`config.mk`:
```
export PLATFORM = asap7
export DESIGN_NAME = core_lsu_flat
export DESIGN_NICKNAME = d
export VERILOG_FILES = /design/src/rtl/core_lsu_if.sv /design/src/rtl/core_lsu.sv /design/src/flat_wrapper.sv
export SDC_FILE = /design/constraint.sdc
export NUM_CORES = 1
export LEC_CHECK = 0
export BUFFER_PORTS_ARGS = -buffer_cell BUFx2_ASAP7_75t_R
export CORE_MARGIN = 3
export CORE_UTILIZATION = 36
export CORNER = BC
export DETAILED_ROUTE_END_ITERATION = 10
export REMOVE_ABC_BUFFERS = 1
export SLEW_MARGIN = 10
export SYNTH_ARGS = -nofsm -noshare
export SYNTH_HDL_FRONTEND = slang
export SYNTH_SLANG_ARGS = --single-unit
```
`constraint.sdc`:
```
# times in ps, capacitances in fF
create_clock -name clk -period 220 [get_ports clk]
set_input_delay 0 -clock clk [delete_from_list [all_inputs] [get_ports clk]]
set_output_delay 0 -clock clk [all_outputs]
set_load 1 [all_outputs]
```
`src/rtl/core_lsu_if.sv`:
```
// core_lsu_if: data-memory req/gnt/rvalid bus between the LSU (master) and memory (slave).
interface core_lsu_if #(
   parameter int DATA_WIDTH = 32
);
   logic                  req;
   logic                  we;
   logic [DATA_WIDTH-1:0] addr;
   logic [3:0]            be;
   logic [DATA_WIDTH-1:0] wdata;
   logic                  gnt;
   logic                  rvalid;
   logic [DATA_WIDTH-1:0] rdata;

   modport master (output req, we, addr, be, wdata, input gnt, rvalid, rdata);
   modport slave  (input req, we, addr, be, wdata, output gnt, rvalid, rdata);
endinterface

```
`src/rtl/core_lsu.sv`:
```
// core_lsu: load/store unit issuing one data-memory transaction per op, stalling EX until done.
module core_lsu #(
   parameter int DATA_WIDTH = 32
) (
   input  logic                  clk,
   input  logic                  rst,
   input  logic                  ex_valid,
   input  logic                  ex_mem_read,
   input  logic                  ex_mem_write,
   input  logic [2:0]            ex_funct3,
   input  logic [4:0]            ex_rd,
   input  logic [DATA_WIDTH-1:0] alu_out,
   input  logic [DATA_WIDTH-1:0] ex_store_data,
   output logic                  lsu_stall,
   output logic                  lsu_exc,
   output logic                  wb_valid,
   output logic [4:0]            wb_rd,
   output logic [DATA_WIDTH-1:0] wb_data,
   core_lsu_if.master            dmem
);
   typedef enum logic [1:0] {IDLE, REQ, WAIT} state_t;

   state_t                state_q, state_d;
   logic                  we_q, we_d;
   logic [DATA_WIDTH-1:0] addr_q, addr_d;
   logic [3:0]            be_q, be_d;
   logic [DATA_WIDTH-1:0] wdata_q, wdata_d;
   logic [4:0]            rd_q, rd_d;
   logic [2:0]            f3_q, f3_d;
   logic [1:0]            off_q, off_d;
   logic                  exc_q, exc_d;
   logic                  wbv_q, wbv_d;
   logic [4:0]            wb_rd_q, wb_rd_d;
   logic [DATA_WIDTH-1:0] wb_data_q, wb_data_d;

   logic                  new_op, illegal, misal, accept, sgn;
   logic [3:0]            be_new;
   logic [DATA_WIDTH-1:0] wdata_new, ld_ext;
   logic [7:0]            ld_byte;
   logic [15:0]           ld_half;

   always_comb begin
      new_op    = ex_valid & (ex_mem_read | ex_mem_write);
      illegal   = (ex_mem_read & ex_mem_write) | (ex_funct3[1:0] == 2'b11) |
                  (ex_funct3[2] & ex_funct3[1]) | (ex_mem_write & ex_funct3[2]);
      misal     = ((ex_funct3[1:0] == 2'b01) & alu_out[0]) |
                  ((ex_funct3[1:0] == 2'b10) & (alu_out[1:0] != 2'b00));
      accept    = (state_q == IDLE) & new_op & ~illegal & ~misal;
      be_new    = ex_funct3[1] ? 4'b1111 : ex_funct3[0] ? (alu_out[1] ? 4'b1100 : 4'b0011)
                                                        : 4'b0001 << alu_out[1:0];
      wdata_new = ex_funct3[1] ? ex_store_data : ex_funct3[0] ? {2{ex_store_data[15:0]}}
                                                              : {4{ex_store_data[7:0]}};
      ld_byte   = dmem.rdata[{off_q, 3'b000} +: 8];
      ld_half   = off_q[1] ? dmem.rdata[31:16] : dmem.rdata[15:0];
      sgn       = ~f3_q[2];
      ld_ext    = f3_q[1] ? dmem.rdata : f3_q[0] ? {{16{sgn & ld_half[15]}}, ld_half}
                                                 : {{24{sgn & ld_byte[7]}}, ld_byte};
      state_d   = accept ? REQ :
                  ((state_q == REQ) & dmem.gnt) ? (we_q ? IDLE : WAIT) :
                  ((state_q == WAIT) & dmem.rvalid) ? IDLE : state_q;
      we_d      = accept ? ex_mem_write : we_q;
      addr_d    = accept ? {alu_out[DATA_WIDTH-1:2], 2'b00} : addr_q;
      be_d      = accept ? be_new : be_q;
      wdata_d   = accept ? wdata_new : wdata_q;
      rd_d      = accept ? ex_rd : rd_q;
      f3_d      = accept ? ex_funct3 : f3_q;
      off_d     = accept ? alu_out[1:0] : off_q;
      exc_d     = (state_q == IDLE) & new_op & (illegal | misal);
      wbv_d     = (state_q == WAIT) & dmem.rvalid;
      wb_rd_d   = wbv_d ? rd_q : wb_rd_q;
      wb_data_d = wbv_d ? ld_ext : wb_data_q;
   end

   // Stall releases in the completing cycle so EX advances on the same edge as the return to IDLE.
   assign lsu_stall   = accept | ((state_q == REQ) & ~(dmem.gnt & we_q)) |
                        ((state_q == WAIT) & ~dmem.rvalid);
   assign lsu_exc     = exc_q;
   assign wb_valid    = wbv_q;
   assign wb_rd       = wb_rd_q;
   assign wb_data     = wb_data_q;
   assign dmem.req    = (state_q == REQ);
   assign dmem.we     = we_q;
   assign dmem.addr   = addr_q;
   assign dmem.be     = be_q;
   assign dmem.wdata  = wdata_q;

   always_ff @(posedge clk) begin
      if (rst) begin
         state_q   <= IDLE;
         we_q      <= 1'b0;
         addr_q    <= '0;
         be_q      <= '0;
         wdata_q   <= '0;
         rd_q      <= '0;
         f3_q      <= '0;
         off_q     <= '0;
         exc_q     <= 1'b0;
         wbv_q     <= 1'b0;
         wb_rd_q   <= '0;
         wb_data_q <= '0;
      end else begin
         state_q   <= state_d;
         we_q      <= we_d;
         addr_q    <= addr_d;
         be_q      <= be_d;
         wdata_q   <= wdata_d;
         rd_q      <= rd_d;
         f3_q      <= f3_d;
         off_q     <= off_d;
         exc_q     <= exc_d;
         wbv_q     <= wbv_d;
         wb_rd_q   <= wb_rd_d;
         wb_data_q <= wb_data_d;
      end
   end
endmodule
```
`src/flat_wrapper.sv`:
```
// flat-port wrapper written by rule: the top's interface ports become plain ports
module core_lsu_flat 
#(
   parameter int DATA_WIDTH = 32
)
  (clk, rst, ex_valid, ex_mem_read, ex_mem_write, ex_funct3, ex_rd, alu_out, ex_store_data, lsu_stall, lsu_exc, wb_valid, wb_rd, wb_data, dmem_req, dmem_we, dmem_addr, dmem_be, dmem_wdata, dmem_gnt, dmem_rvalid, dmem_rdata);
  core_lsu_if #(.DATA_WIDTH(DATA_WIDTH)) dmem_i ();
  input  logic clk;
  input  logic rst;
  input  logic ex_valid;
  input  logic ex_mem_read;
  input  logic ex_mem_write;
  input  logic [2:0] ex_funct3;
  input  logic [4:0] ex_rd;
  input  logic [DATA_WIDTH-1:0] alu_out;
  input  logic [DATA_WIDTH-1:0] ex_store_data;
  output logic lsu_stall;
  output logic lsu_exc;
  output logic wb_valid;
  output logic [4:0] wb_rd;
  output logic [DATA_WIDTH-1:0] wb_data;
  output wire logic [$bits(dmem_i.req)-1:0] dmem_req;
  output wire logic [$bits(dmem_i.we)-1:0] dmem_we;
  output wire logic [$bits(dmem_i.addr)-1:0] dmem_addr;
  output wire logic [$bits(dmem_i.be)-1:0] dmem_be;
  output wire logic [$bits(dmem_i.wdata)-1:0] dmem_wdata;
  input wire logic [$bits(dmem_i.gnt)-1:0] dmem_gnt;
  input wire logic [$bits(dmem_i.rvalid)-1:0] dmem_rvalid;
  input wire logic [$bits(dmem_i.rdata)-1:0] dmem_rdata;
  assign dmem_req = dmem_i.req;
  assign dmem_we = dmem_i.we;
  assign dmem_addr = dmem_i.addr;
  assign dmem_be = dmem_i.be;
  assign dmem_wdata = dmem_i.wdata;
  assign dmem_i.gnt = dmem_gnt;
  assign dmem_i.rvalid = dmem_rvalid;
  assign dmem_i.rdata = dmem_rdata;
  core_lsu #(.DATA_WIDTH(DATA_WIDTH)) u_core (.clk(clk), .rst(rst), .ex_valid(ex_valid), .ex_mem_read(ex_mem_read), .ex_mem_write(ex_mem_write), .ex_funct3(ex_funct3), .ex_rd(ex_rd), .alu_out(alu_out), .ex_store_data(ex_store_data), .lsu_stall(lsu_stall), .lsu_exc(lsu_exc), .wb_valid(wb_valid), .wb_rd(wb_rd), .wb_data(wb_data), .dmem(dmem_i));
endmodule
```
# == Word-level counts from Yosys, hierarchy flattened ==
# Cells that the tools add are included.
# totals
reg_bits,118
latchBits,0
ramBits,0
rom_bits,0
inputBits,111
wordCells,67
mem_count,0
# op_classes
n_addsub,0
multipliers,0
div_mod_pow,0
order_cmp,0
eq_ne,5
n_shift,2
n_mux,12
bitwise,30
n_reduce_logical,5
# ops
cell,count
$mux W32,4
$shiftx A32 B6 Y8,1
$and A1 B1 Y1,17
$mux W16,1
$mux W4,3
$or A1 B1 Y1,8
$eq A2 B2 Y1 const B,3
$mux W2,3
$not A1 Y1,5
$eq A2 B1 Y1 const B,2
$reduce_bool A2 Y1,2
$shl A1 B2 Y4 const A,1
$reduce_bool A3 Y1,1
$logic_not A2 Y1,1
$reduce_or A2 Y1,1
$mux W1,1

# == Logic depth before layout (Yosys ltp) ==
# Gate-level depths: netlist of the first run.
# depth
ltp_word,9
mapped_depth,7
mapped_depth_nobuf,5

# == Least setup slack after synthesis of the first run ==
# No wires, ideal clock.
# synth_path
kind,register -> register
startpoint,register u_core.state_q[0]
endpoint,"register u_core.wb_data_q[3], in the netlist u_core.wb_data[3]"
arrival_ps,171.6
slack_ps,33.1
stages_incl_launch_ff,8
cell_sequence,DFFHQNx1 > INVx1 > OR3x1 > BUFx2 > BUFx3 > NOR2x1 > AOI22x1 > AND3x1
# synth_via
elab_chain_len,2
# synth_lines
element,line_no,source
"start, declared",core_lsu.sv:23,"state_t state_q, state_d;"
"start signal, assigned",core_lsu.sv:102,state_q <= state_d;
$eq A2 B2 Y1,core_lsu.sv:69,wbv_d = (state_q == WAIT) & dmem.rvalid;
$and A1 B1 Y1,core_lsu.sv:69,
"end signal, assigned",core_lsu.sv:113,wb_data_q <= wb_data_d;
"end, declared",core_lsu.sv:34,"logic [DATA_WIDTH-1:0] wb_data_q, wb_data_d;"
# Every way passes these cells.
# A chain may end at the register's enable or synchronous reset.

# == Worst setup path in the final report of the first run ==
# layout_path
startpoint,register u_core.state_q[0]
endpoint,"register u_core.wb_data_q[0], in the netlist u_core.wb_data[0]"
# Same word-level chain as after synthesis.

==> impl_metrics.json, run 1 <==
{
  "cp_max_fo": 39,
  "crit_required_ps": 277,
  "min_period_over_period": 0.9611,
  "wl_per_cell_microns": 2.118,
  "route.detailed.drc": 0,
  "synthTopCellsByArea": "DFFHQNx1 (41%), OA21x2 (15%), AO21x1 (6.6%)",
  "die_area_sq_um": 450.2,
  "cp-start-kind": "flip-flop",
  "synth_area_leader_cell": "DFFHQNx1",
  "synthToLayoutAreaGrowth_pct": 62.07,
  "timing.rr.start": "u_core.state_q[0]",
  "yosysSeqAreaShare": 0.4127,
  "ys.flop_type": "DFFHQNx1",
  "hold_class": "primary input to flip-flop",
  "yosysWarnings": 1,
  "netlist.area_leader.share": 0.4127,
  "multi_input_area_sq_um": 39.69,
  "relSlewSlack": 0.4634,
  "rsz0062_at_grt": "no",
  "p_leak_nw": 89.77,
  "arrival_ps": 269,
  "tns_ps": 0,
  "drt_iter0_markers": 206,
  "synth-seq-cells": 118,
  "clk_latency_ps": 61,
  "cpPeakStageDelay_ps": 39,
  "synthArstFlopShare": 0,
  "finClkSkew_ps": 3.177,
  "slew_violations": 0,
  "num-fill-cells": 1204,
  "htree_levels": 4,
  "worstMarginPinSlew_ps": 171.7,
  "cts_root_buffer": "BUFx4",
  "vias": 8396,
  "register_area_sq_um": 34.41,
  "first_pass_iters": 3,
  "p_per_area_nw_per_um2": 17250,
  "start_util": 0.3700,
  "pwr-share-comb": 0.189,
  "switching_share": 0.2665,
  "io_pins": 221,
  "synth_most_common_cell": "OA21x2",
  "sequentialPowerShare": 0.373,
  "clk_pin_slew_ps": 12,
  "synth_common_cells": "OA21x2 (121), DFFHQNx1 (118), INVx1 (118), AO21x1 (63)",
  "postSynthAreaPerCell_sq_um": 0.1242,
  "p_int_mw": 1.709,
  "layout-drive-gt1-share": 0.6682,
  "status": "finished clean",
  "cts_sinks": 118,
  "place_congestion": 0.5333,
  "rows": 55,
  "postSynthCellCount": 671,
  "netlist_area_sq_um": 83.37,
  "grtUsageTotal": 0.07274,
  "endpoint_kind": "flip-flop",
  "cts_made_buffers": 17,
  "finalHoldViolations": 0,
  "timing.critical_path.from": "u_core.state_q[0]",
  "grt_overflow_total": 0,
  "routed_wl_mm": 2.940,
  "cpMostUsedCell": "BUFx2",
  "crit_slowest_cell": "DFFHQNx1",
  "insertedDiodeCount": 0,
  "min_from": "alu_out[1]",
  "setup_viol": 0,
  "whs_ps": 0.8302,
  "core_sq_um": 225.3,
  "port_buffers": 218,
  "clkPwrFrac": 0.439,
  "vdd_drop_max_uv": 6684,
  "grt_max_degree": 40,
  "die_x_microns": 21.22,
  "tritoncts": "built",
  "synth_cell_types": 21,
  "fmax_ghz": 4.729,
  "final_cells": 1388,
  "drv_cap": 0,
  "worstSetupPathType": "flip-flop to flip-flop",
  "ant_nets": 0,
  "dp_hpwl_mm": 2.048,
  "p_sw_mw": 0.6209,
  "period_needed_ps": 211.4,
  "die_h_microns": 21.22,
  "fin_nets": 1376,
  "cts_buffer_depth": 2,
  "place_inst": 973,
  "grt_pass1_vias": 7343,
  "grt_pass1_wl_mm": 4.105,
  "worstPathCellList": "BUFx3 > INVx1 > OR3x1 > BUFx6f > AOI21x1 > BUFx2 > AOI221x1 > BUFx2",
  "vias_per_cell": 6.049
}
metal layers:
metal | track usage | routed length (microns) | vias to the layer above
M7 | 0 | 0 | -
M6 | 0 | 0 | 0
M5 | 0.03701 | 193 | 0
M4 | 0.06294 | 486 | 125
M3 | 0.1275 | 1275 | 503
M2 | 0.1344 | 984 | 4356
M1 | - | - | 3412
power by group through the flow:
| stage | Clock, mW | Sequential [mW] | Combinational (mW) |
|---|---|---|---|
| floorplan | 0 | 0.894 | 0.185 |
| global route | 1.06 | 0.869 | 0.459 |
| finish | 1.02 | 0.868 | 0.440 |
| CTS | 1.03 | 0.869 | 0.370 |
| detailed placement | 0 | 0.894 | 0.300 |
| global placement | 0 | 0.893 | 0.300 |
area by class of cell:
class | instances | area share
clock buffers | 19 | 0.03140
clock inverters | 13 | 0.01295
inverters | 118 | 0.03831
multi-input cells | 382 | 0.2937
flip-flops and latches | 118 | 0.2547
well taps | 110 | 0.02374
tie cells | 2 | 0.0006475
repair buffers | 626 | 0.3446
critical path, delay by kind of cell (launching register included):
family,cells,cell delay [ps]
flip-flops,1,39
buffers and inverters,5,92
AND/OR/NAND/NOR,1,31
AO/OA/AOI/OAI,2,29
stage by stage:
step / util / cell area [sq um] / total power, mW / worst slack (ps)
2_1_floorplan: - / 79.23 / 1.079 / -87.40
3_3_place_gp: 0.4479 / 100.9 / 1.193 / 26.54
3_5_place_dp: 0.4479 / 100.9 / 1.194 / 25.30
4_1_cts: 0.5416 / 122.0 / 2.270 / 7.247
5_1_grt: 0.5996 / 135.1 / 2.388 / 1.433
6_report: 0.5996 / 135.1 / 2.330 / 8.554
sequential cells by signal, summed over array words and instances (netlist names):
register / cells
u_core.dmem.addr: 30
u_core.dmem.be: 4
u_core.dmem.wdata: 32
u_core.dmem.we: 1
u_core.f3_q: 3
u_core.lsu_exc: 1
u_core.off_q: 2
u_core.rd_q: 5
u_core.state_q: 2
u_core.wb_data: 32
u_core.wb_rd: 5
u_core.wb_valid: 1
timing repair:
| action | 4_1_cts | 5_1_grt |
|---|---|---|
| gates resized for setup | 3 | 1 |
| setup endpoints to repair | 1 | 2 |
| setup buffers | 3 | 0 |
| endpoints found under the hold margin | 116 | 78 |
| hold buffers | 202 | 179 |
logic make-up (layout without fill, tap and decap cells):
family	after synthesis	in the layout	synth area share
compound gates	266	266	0.3529
buf+inv	170	776	0.1121
flops	118	118	0.4127
other cells	1	2	0.0005247
simple gates	116	116	0.1217
path summary, 6_finish.rpt:
| check | to | slack (ps) | cells past startpoint |
|---|---|---|---|
| worst min-delay path | u_core.dmem.be[1] | 0.8 | 6 |
| worst max register to register | u_core.wb_data[0] | 9 | 8 |
| worst max-delay path | u_core.wb_data[0] | 9 | 8 |
| worst min register to register | u_core.wb_data[1] | 45 | 1 |
placed cells by master, fill, tap and decap left out, types with 4 or more instances in the layout:
cell type,n
AND2x2,30
AND3x1,6
AO21x1,63
AOI21x1,15
AOI221x1,21
BUFx10,16
BUFx2,599
BUFx3,20
BUFx6f,6
DFFHQNx1,118
INVx1,117
INVx3,4
INVx6,5
NAND2x1,40
NOR2x1,25
OA211x2,41
OA21x2,121
OR3x1,12
Power figures use the tool's default switching activity.
==> run 2, diff against run 1 <==
--- a/config.mk
+++ b/config.mk
@@ -7,11 +7,13 @@
 export LEC_CHECK = 0
 export BUFFER_PORTS_ARGS = -buffer_cell BUFx2_ASAP7_75t_R
 export CORE_MARGIN = 3
-export CORE_UTILIZATION = 36
+export CORE_UTILIZATION = 42
 export CORNER = BC
 export DETAILED_ROUTE_END_ITERATION = 10
+export PLACE_DENSITY = 0.69
+export RECOVER_POWER = 50
 export REMOVE_ABC_BUFFERS = 1
-export SLEW_MARGIN = 10
+export SLEW_MARGIN = 20
 export SYNTH_ARGS = -nofsm -noshare
 export SYNTH_HDL_FRONTEND = slang
 export SYNTH_SLANG_ARGS = --single-unit
==> run 2 against run 1 <==
Final cell count fell by 0.86%. Clock-buffer cell count rose by 4. Design area is essentially flat. Highest routed layer unchanged.
==> impl_metrics.json, run 2 (synthesis gave the netlist of run 1 again) <==
{
  "relSlewSlack": 0.6263,
  "die_area_sq_um": 403.5,
  "timing.rr.start": "u_core.state_q[0]",
  "route.detailed.drc": 0,
  "final_common_cell": "BUFx2",
  "rows": 51,
  "grt_overflow_total": 0,
  "fmax_ghz": 4.590,
  "grt_pass1_wl_mm": 4.045,
  "rsz0062_at_grt": "no",
  "hold_class": "primary input to flip-flop",
  "start_util": 0.4312,
  "worstMarginPinSlew_ps": 119.6,
  "place_congestion": 0.5468,
  "endpoint": "u_core.wb_data[22]",
  "period_needed_ps": 217.9,
  "min_period_over_period": 0.9903,
  "arrival_ps": 270,
  "grt_max_degree": 49,
  "reg2reg_depth": 7,
  "ant_nets": 0,
  "sequentialPowerShare": 0.357,
  "finish.instance_area_sq_um": 135.0,
  "wl_per_cell_microns": 2.222,
  "whs_ps": 2.191,
  "port_buffers": 218,
  "worstSetupPathType": "flip-flop to flip-flop",
  "place_inst": 959,
  "final_cells": 1376,
  "synthToLayoutAreaGrowth_pct": 61.91,
  "vias": 8709,
  "layout_common_cells": "BUFx2 (600), OA21x2 (121), DFFHQNx1 (118)",
  "p_sw_mw": 0.6018,
  "clkPwrFrac": 0.461,
  "tritoncts": "built",
  "pwr-share-comb": 0.182,
  "cts_buffer_depth": 2,
  "regToRegSetupSlack_ps": 2,
  "fin_util": 0.6982,
  "core_sq_um": 193.3,
  "cts_made_buffers": 17,
  "crit_required_ps": 272,
  "hold_depth": 5,
  "routed_wl_mm": 3.058,
  "fin_nets": 1372,
  "p_per_area_nw_per_um2": 18050,
  "cp_max_fo": 29,
  "clk_latency_ps": 60,
  "die_h_microns": 20.09,
  "status": "finished clean",
  "vias_per_cell": 6.329,
  "grt_pass1_vias": 7393,
  "place_area_sq_um": 100.2,
  "dp_hpwl_mm": 1.938,
  "layout-drive-gt1-share": 0.6672,
  "die_x_microns": 20.09,
  "setup_viol": 0,
  "p_leak_nw": 89.95,
  "cp-start-kind": "flip-flop",
  "slew_violations": 0,
  "cts_sinks": 118,
  "drv_cap": 0,
  "cts_root_buffer": "BUFx4",
  "io_pins": 221,
  "insertedDiodeCount": 0,
  "htree_levels": 4,
  "finalHoldViolations": 0,
  "clk_pin_slew_ps": 11,
  "timing.critical_path.from": "u_core.state_q[0]",
  "finClkSkew_ps": 2.832,
  "switching_share": 0.2471,
  "drt_iter0_markers": 153,
  "rr_endpoint": "u_core.wb_data[22]",
  "endpoint_kind": "flip-flop",
  "vdd_drop_max_uv": 9112,
  "tns_ps": 0,
  "first_pass_iters": 4,
  "p_int_mw": 1.834,
  "grtUsageTotal": 0.07979
}
run 2: final cells by class:
type	count	area, sq um
Multi-Input combinational cell	382	39.63
Tie cell	2	0.08748
Clock inverter	9	1.050
Sequential cell	118	34.41
Clock buffer	23	5.351
Inverter	118	5.176
Timing Repair Buffer	622	46.31
Tap cell	102	2.974
Fill cell	897	58.35
run 2: timing repair:
item	4_1_cts	5_1_grt
hold buffers	202	179
setup endpoints to repair	1	1
resized for setup	4	0
setup buffers	2	2
endpoints found under the hold margin	112	74
run 2: worst max-delay path, cell delays in order (launching register included):
cell and delay (ps):
DFFHQNx1 39, BUFx2 18, INVx1 12, OR3x1 32, BUFx6f 23, BUFx3 33
AOI221x1 15, BUFx2 18
run 2: layer usage:
layer | GRT usage | vias up | wire length, microns
M1 | - | 3404 | -
M2 | 0.1494 | 4540 | 970
M3 | 0.1420 | 647 | 1379
M4 | 0.06754 | 118 | 523
M5 | 0.03708 | 0 | 185
M6 | 0 | 0 | 0
M7 | 0 | - | 0
run 2: how the worst min path moves through the flow:
| stage | end | from | slack [ps] |
|---|---|---|---|
| final | u_core.wb_data[11] | dmem_rdata[11] | 2 |
| after global routing | u_core.dmem.wdata[1] | ex_store_data[1] | 0.9 |
| after CTS | u_core.dmem.addr[12] | alu_out[12] | -37 |
| after detailed placement | u_core.wb_data[5] | dmem_rdata[5] | 21 |
| after global placement | u_core.wb_data[5] | dmem_rdata[5] | 21 |
| after floorplan | u_core.state_q[0] | rst | -5 |
run 2: stage by stage:
stage | worst slack (ps) | total power [mW]
global placement | 31.67 | 1.189
detailed placement | 29.97 | 1.190
floorplan | -87.40 | 1.079
global route | 0.04471 | 2.485
finish | 2.137 | 2.436
CTS | 1.415 | 2.362
run 2: power by group through the flow:
stage,sequential [mW],clock (mW),combinational [mW]
3_5_place_dp,0.894,0,0.297
6_report,0.869,1.12,0.444
2_1_floorplan,0.894,0,0.185
4_1_cts,0.869,1.13,0.366
3_3_place_gp,0.893,0,0.296
5_1_grt,0.870,1.15,0.462
==> run 3, diff against run 2 <==
--- a/config.mk
+++ b/config.mk
@@ -9,6 +9,7 @@
 export CORE_MARGIN = 3
 export CORE_UTILIZATION = 42
 export CORNER = BC
+export CTS_CLUSTER_SIZE = 20
 export DETAILED_ROUTE_END_ITERATION = 10
 export PLACE_DENSITY = 0.69
 export RECOVER_POWER = 50
==> constraint.sdc (replaced) <==
# times in ps, capacitances in fF
create_clock -name clk -period 240 [get_ports clk]
set_input_delay 0 -clock clk [delete_from_list [all_inputs] [get_ports clk]]
set_output_delay 0 -clock clk [all_outputs]
set_load 1 [all_outputs]
==> run 3 against run 2 <==
Core utilization up 0.36 points. Combinational power down 9.0%. Global-route usage down 0.13 points. Sequential power down 8.3%. Routed wire length down 0.82%. Sequential share of layout area down 0.13 points. Largest cell class unchanged. Clock-buffer cell count up 7. Maximum frequency down 4.4%. Via count down 1.0%.
==> impl_metrics.json, run 3 (synthesis gave the netlist of run 1 again) <==
{
  "p_leak_nw": 90.88,
  "htree_levels": 4,
  "finish.instance_area_sq_um": 135.7,
  "final_cells": 1375,
  "min_period_over_period": 0.9493,
  "route.detailed.drc": 0,
  "core_sq_um": 193.3,
  "finClkSkew_ps": 2.937,
  "drt_iter0_markers": 162,
  "place_congestion": 0.5488,
  "die_area_sq_um": 403.5,
  "cpPeakStageDelay_ps": 44,
  "cts_root_buffer": "BUFx4",
  "tritoncts": "built",
  "cp_max_fo": 26,
  "relSlewSlack": 0.6131,
  "grt_overflow_total": 0,
  "layout_common_cells": "BUFx2 (602), OA21x2 (121), DFFHQNx1 (118)",
  "layout-drive-gt1-share": 0.6669,
  "io_pins": 221,
  "vias_per_cell": 6.269,
  "rows": 51,
  "crit_slowest_cell": "DFFHQNx1",
  "m4_length_microns": 541,
  "endpoint_kind": "flip-flop",
  "cts_resized": 0,
  "fin_util": 0.7018,
  "port_buffers": 218,
  "grt_pass1_vias": 7240,
  "cts_made_buffers": 17,
  "drv_cap": 0,
  "first_pass_iters": 4,
  "final_common_cell": "BUFx2",
  "period_needed_ps": 227.8,
  "start_util": 0.4312,
  "grt_pass1_wl_mm": 3.988,
  "worstSetupPathType": "flip-flop to flip-flop",
  "p_per_area_nw_per_um2": 17820,
  "fin_nets": 1371,
  "arrival_ps": 283,
  "grtUsageTotal": 0.07852,
  "ant_nets": 0,
  "die_x_microns": 20.09,
  "slew_violations": 0,
  "tns_ps": 0,
  "vdd_drop_max_uv": 7159,
  "cts_setup_buffers": 0,
  "finalHoldViolations": 0,
  "clk_pin_slew_ps": 11,
  "whs_ps": 1.835,
  "crit_required_ps": 296,
  "wl_per_cell_microns": 2.206,
  "fmax_ghz": 4.389,
  "m3_length_mm": 1.353,
  "cp-start-kind": "flip-flop",
  "insertedDiodeCount": 0,
  "setup_viol": 0,
  "cts_buffer_depth": 2,
  "grt_max_degree": 54,
  "status": "finished clean",
  "worstPathCellList": "INVx1 > OR3x1 > BUFx6f > BUFx3 > AOI21x1 > BUFx2 > AOI221x1 > BUFx2",
  "worstMarginPinSlew_ps": 123.8,
  "die_h_microns": 20.09,
  "vias": 8620,
  "hold_class": "primary input to flip-flop",
  "place_area_sq_um": 100.3,
  "clk_latency_ps": 61,
  "place_inst": 960,
  "dp_hpwl_mm": 1.946,
  "cts_sinks": 118,
  "routed_wl_mm": 3.033,
  "synthToLayoutAreaGrowth_pct": 62.75,
  "wl_m2_microns": 954,
  "rsz0062_at_grt": "no",
  "cpMostUsedCell": "BUFx2",
  "num-fill-cells": 921
}
-- run 3: final cells by class --
class / count / area [sq um] / area share
inverter: 118 / 5.176 / 0.03815
sequential: 118 / 34.41 / 0.2536
clock buffer: 30 / 7.275 / 0.05362
timing repair buffer: 621 / 45.96 / 0.3387
tie: 2 / 0.08748 / 0.0006447
tap: 102 / 2.974 / 0.02192
multi-input combinational: 382 / 39.63 / 0.2921
clock inverter: 2 / 0.1750 / 0.001289
-- run 3: path summary, 6_finish.rpt --
kind | from | end | slack (ps) | cells past startpoint
worst max-delay path | u_core.state_q[0] | u_core.wb_data[1] | 12 | 8
worst min-delay path | dmem_rdata[14] | u_core.wb_data[14] | 2 | 5
worst max register to register | u_core.state_q[0] | u_core.wb_data[1] | 12 | 8
worst min register to register | u_core.dmem.wdata[6] | u_core.dmem.wdata[6] | 47 | 2
-- run 3: repair_timing --
action / in CTS / in global routing
endpoints found under the hold margin: 113 / 75
hold buffers: 202 / 181
endpoints found under the setup margin: 0 / 0
-- run 3: per-stage QoR --
step	setup WS (ps)	total power, mW
2_1_floorplan	-67.40	0.9894
3_3_place_gp	46.82	1.092
3_5_place_dp	45.37	1.092
4_1_cts	14.33	2.354
5_1_grt	7.542	2.463
6_report	12.18	2.417
-- run 3: worst max-delay path: cells and delay by family (launching register included) --
family	cells	cell delay, ps
simple gates	1	33
buf+inv	5	109
compound gates	2	24
flops	1	44
-- run 3: report_power, final --
group          internal (mW)  switching, mW  total (mW)
Combinational          0.236          0.168       0.404
Clock                  0.871          0.346        1.22
Sequential             0.784         0.0129       0.797
-- run 3: metal layers --
metal / vias to the layer above / global-route usage / part of all wire
M1: 3402 / - / -
M2: 4469 / 0.1510 / 0.31
M3: 621 / 0.1330 / 0.45
M4: 124 / 0.07077 / 0.18
M5: 4 / 0.03660 / 0.059
M6: 0 / 0 / 0.0016
M7: - / 0 / 0
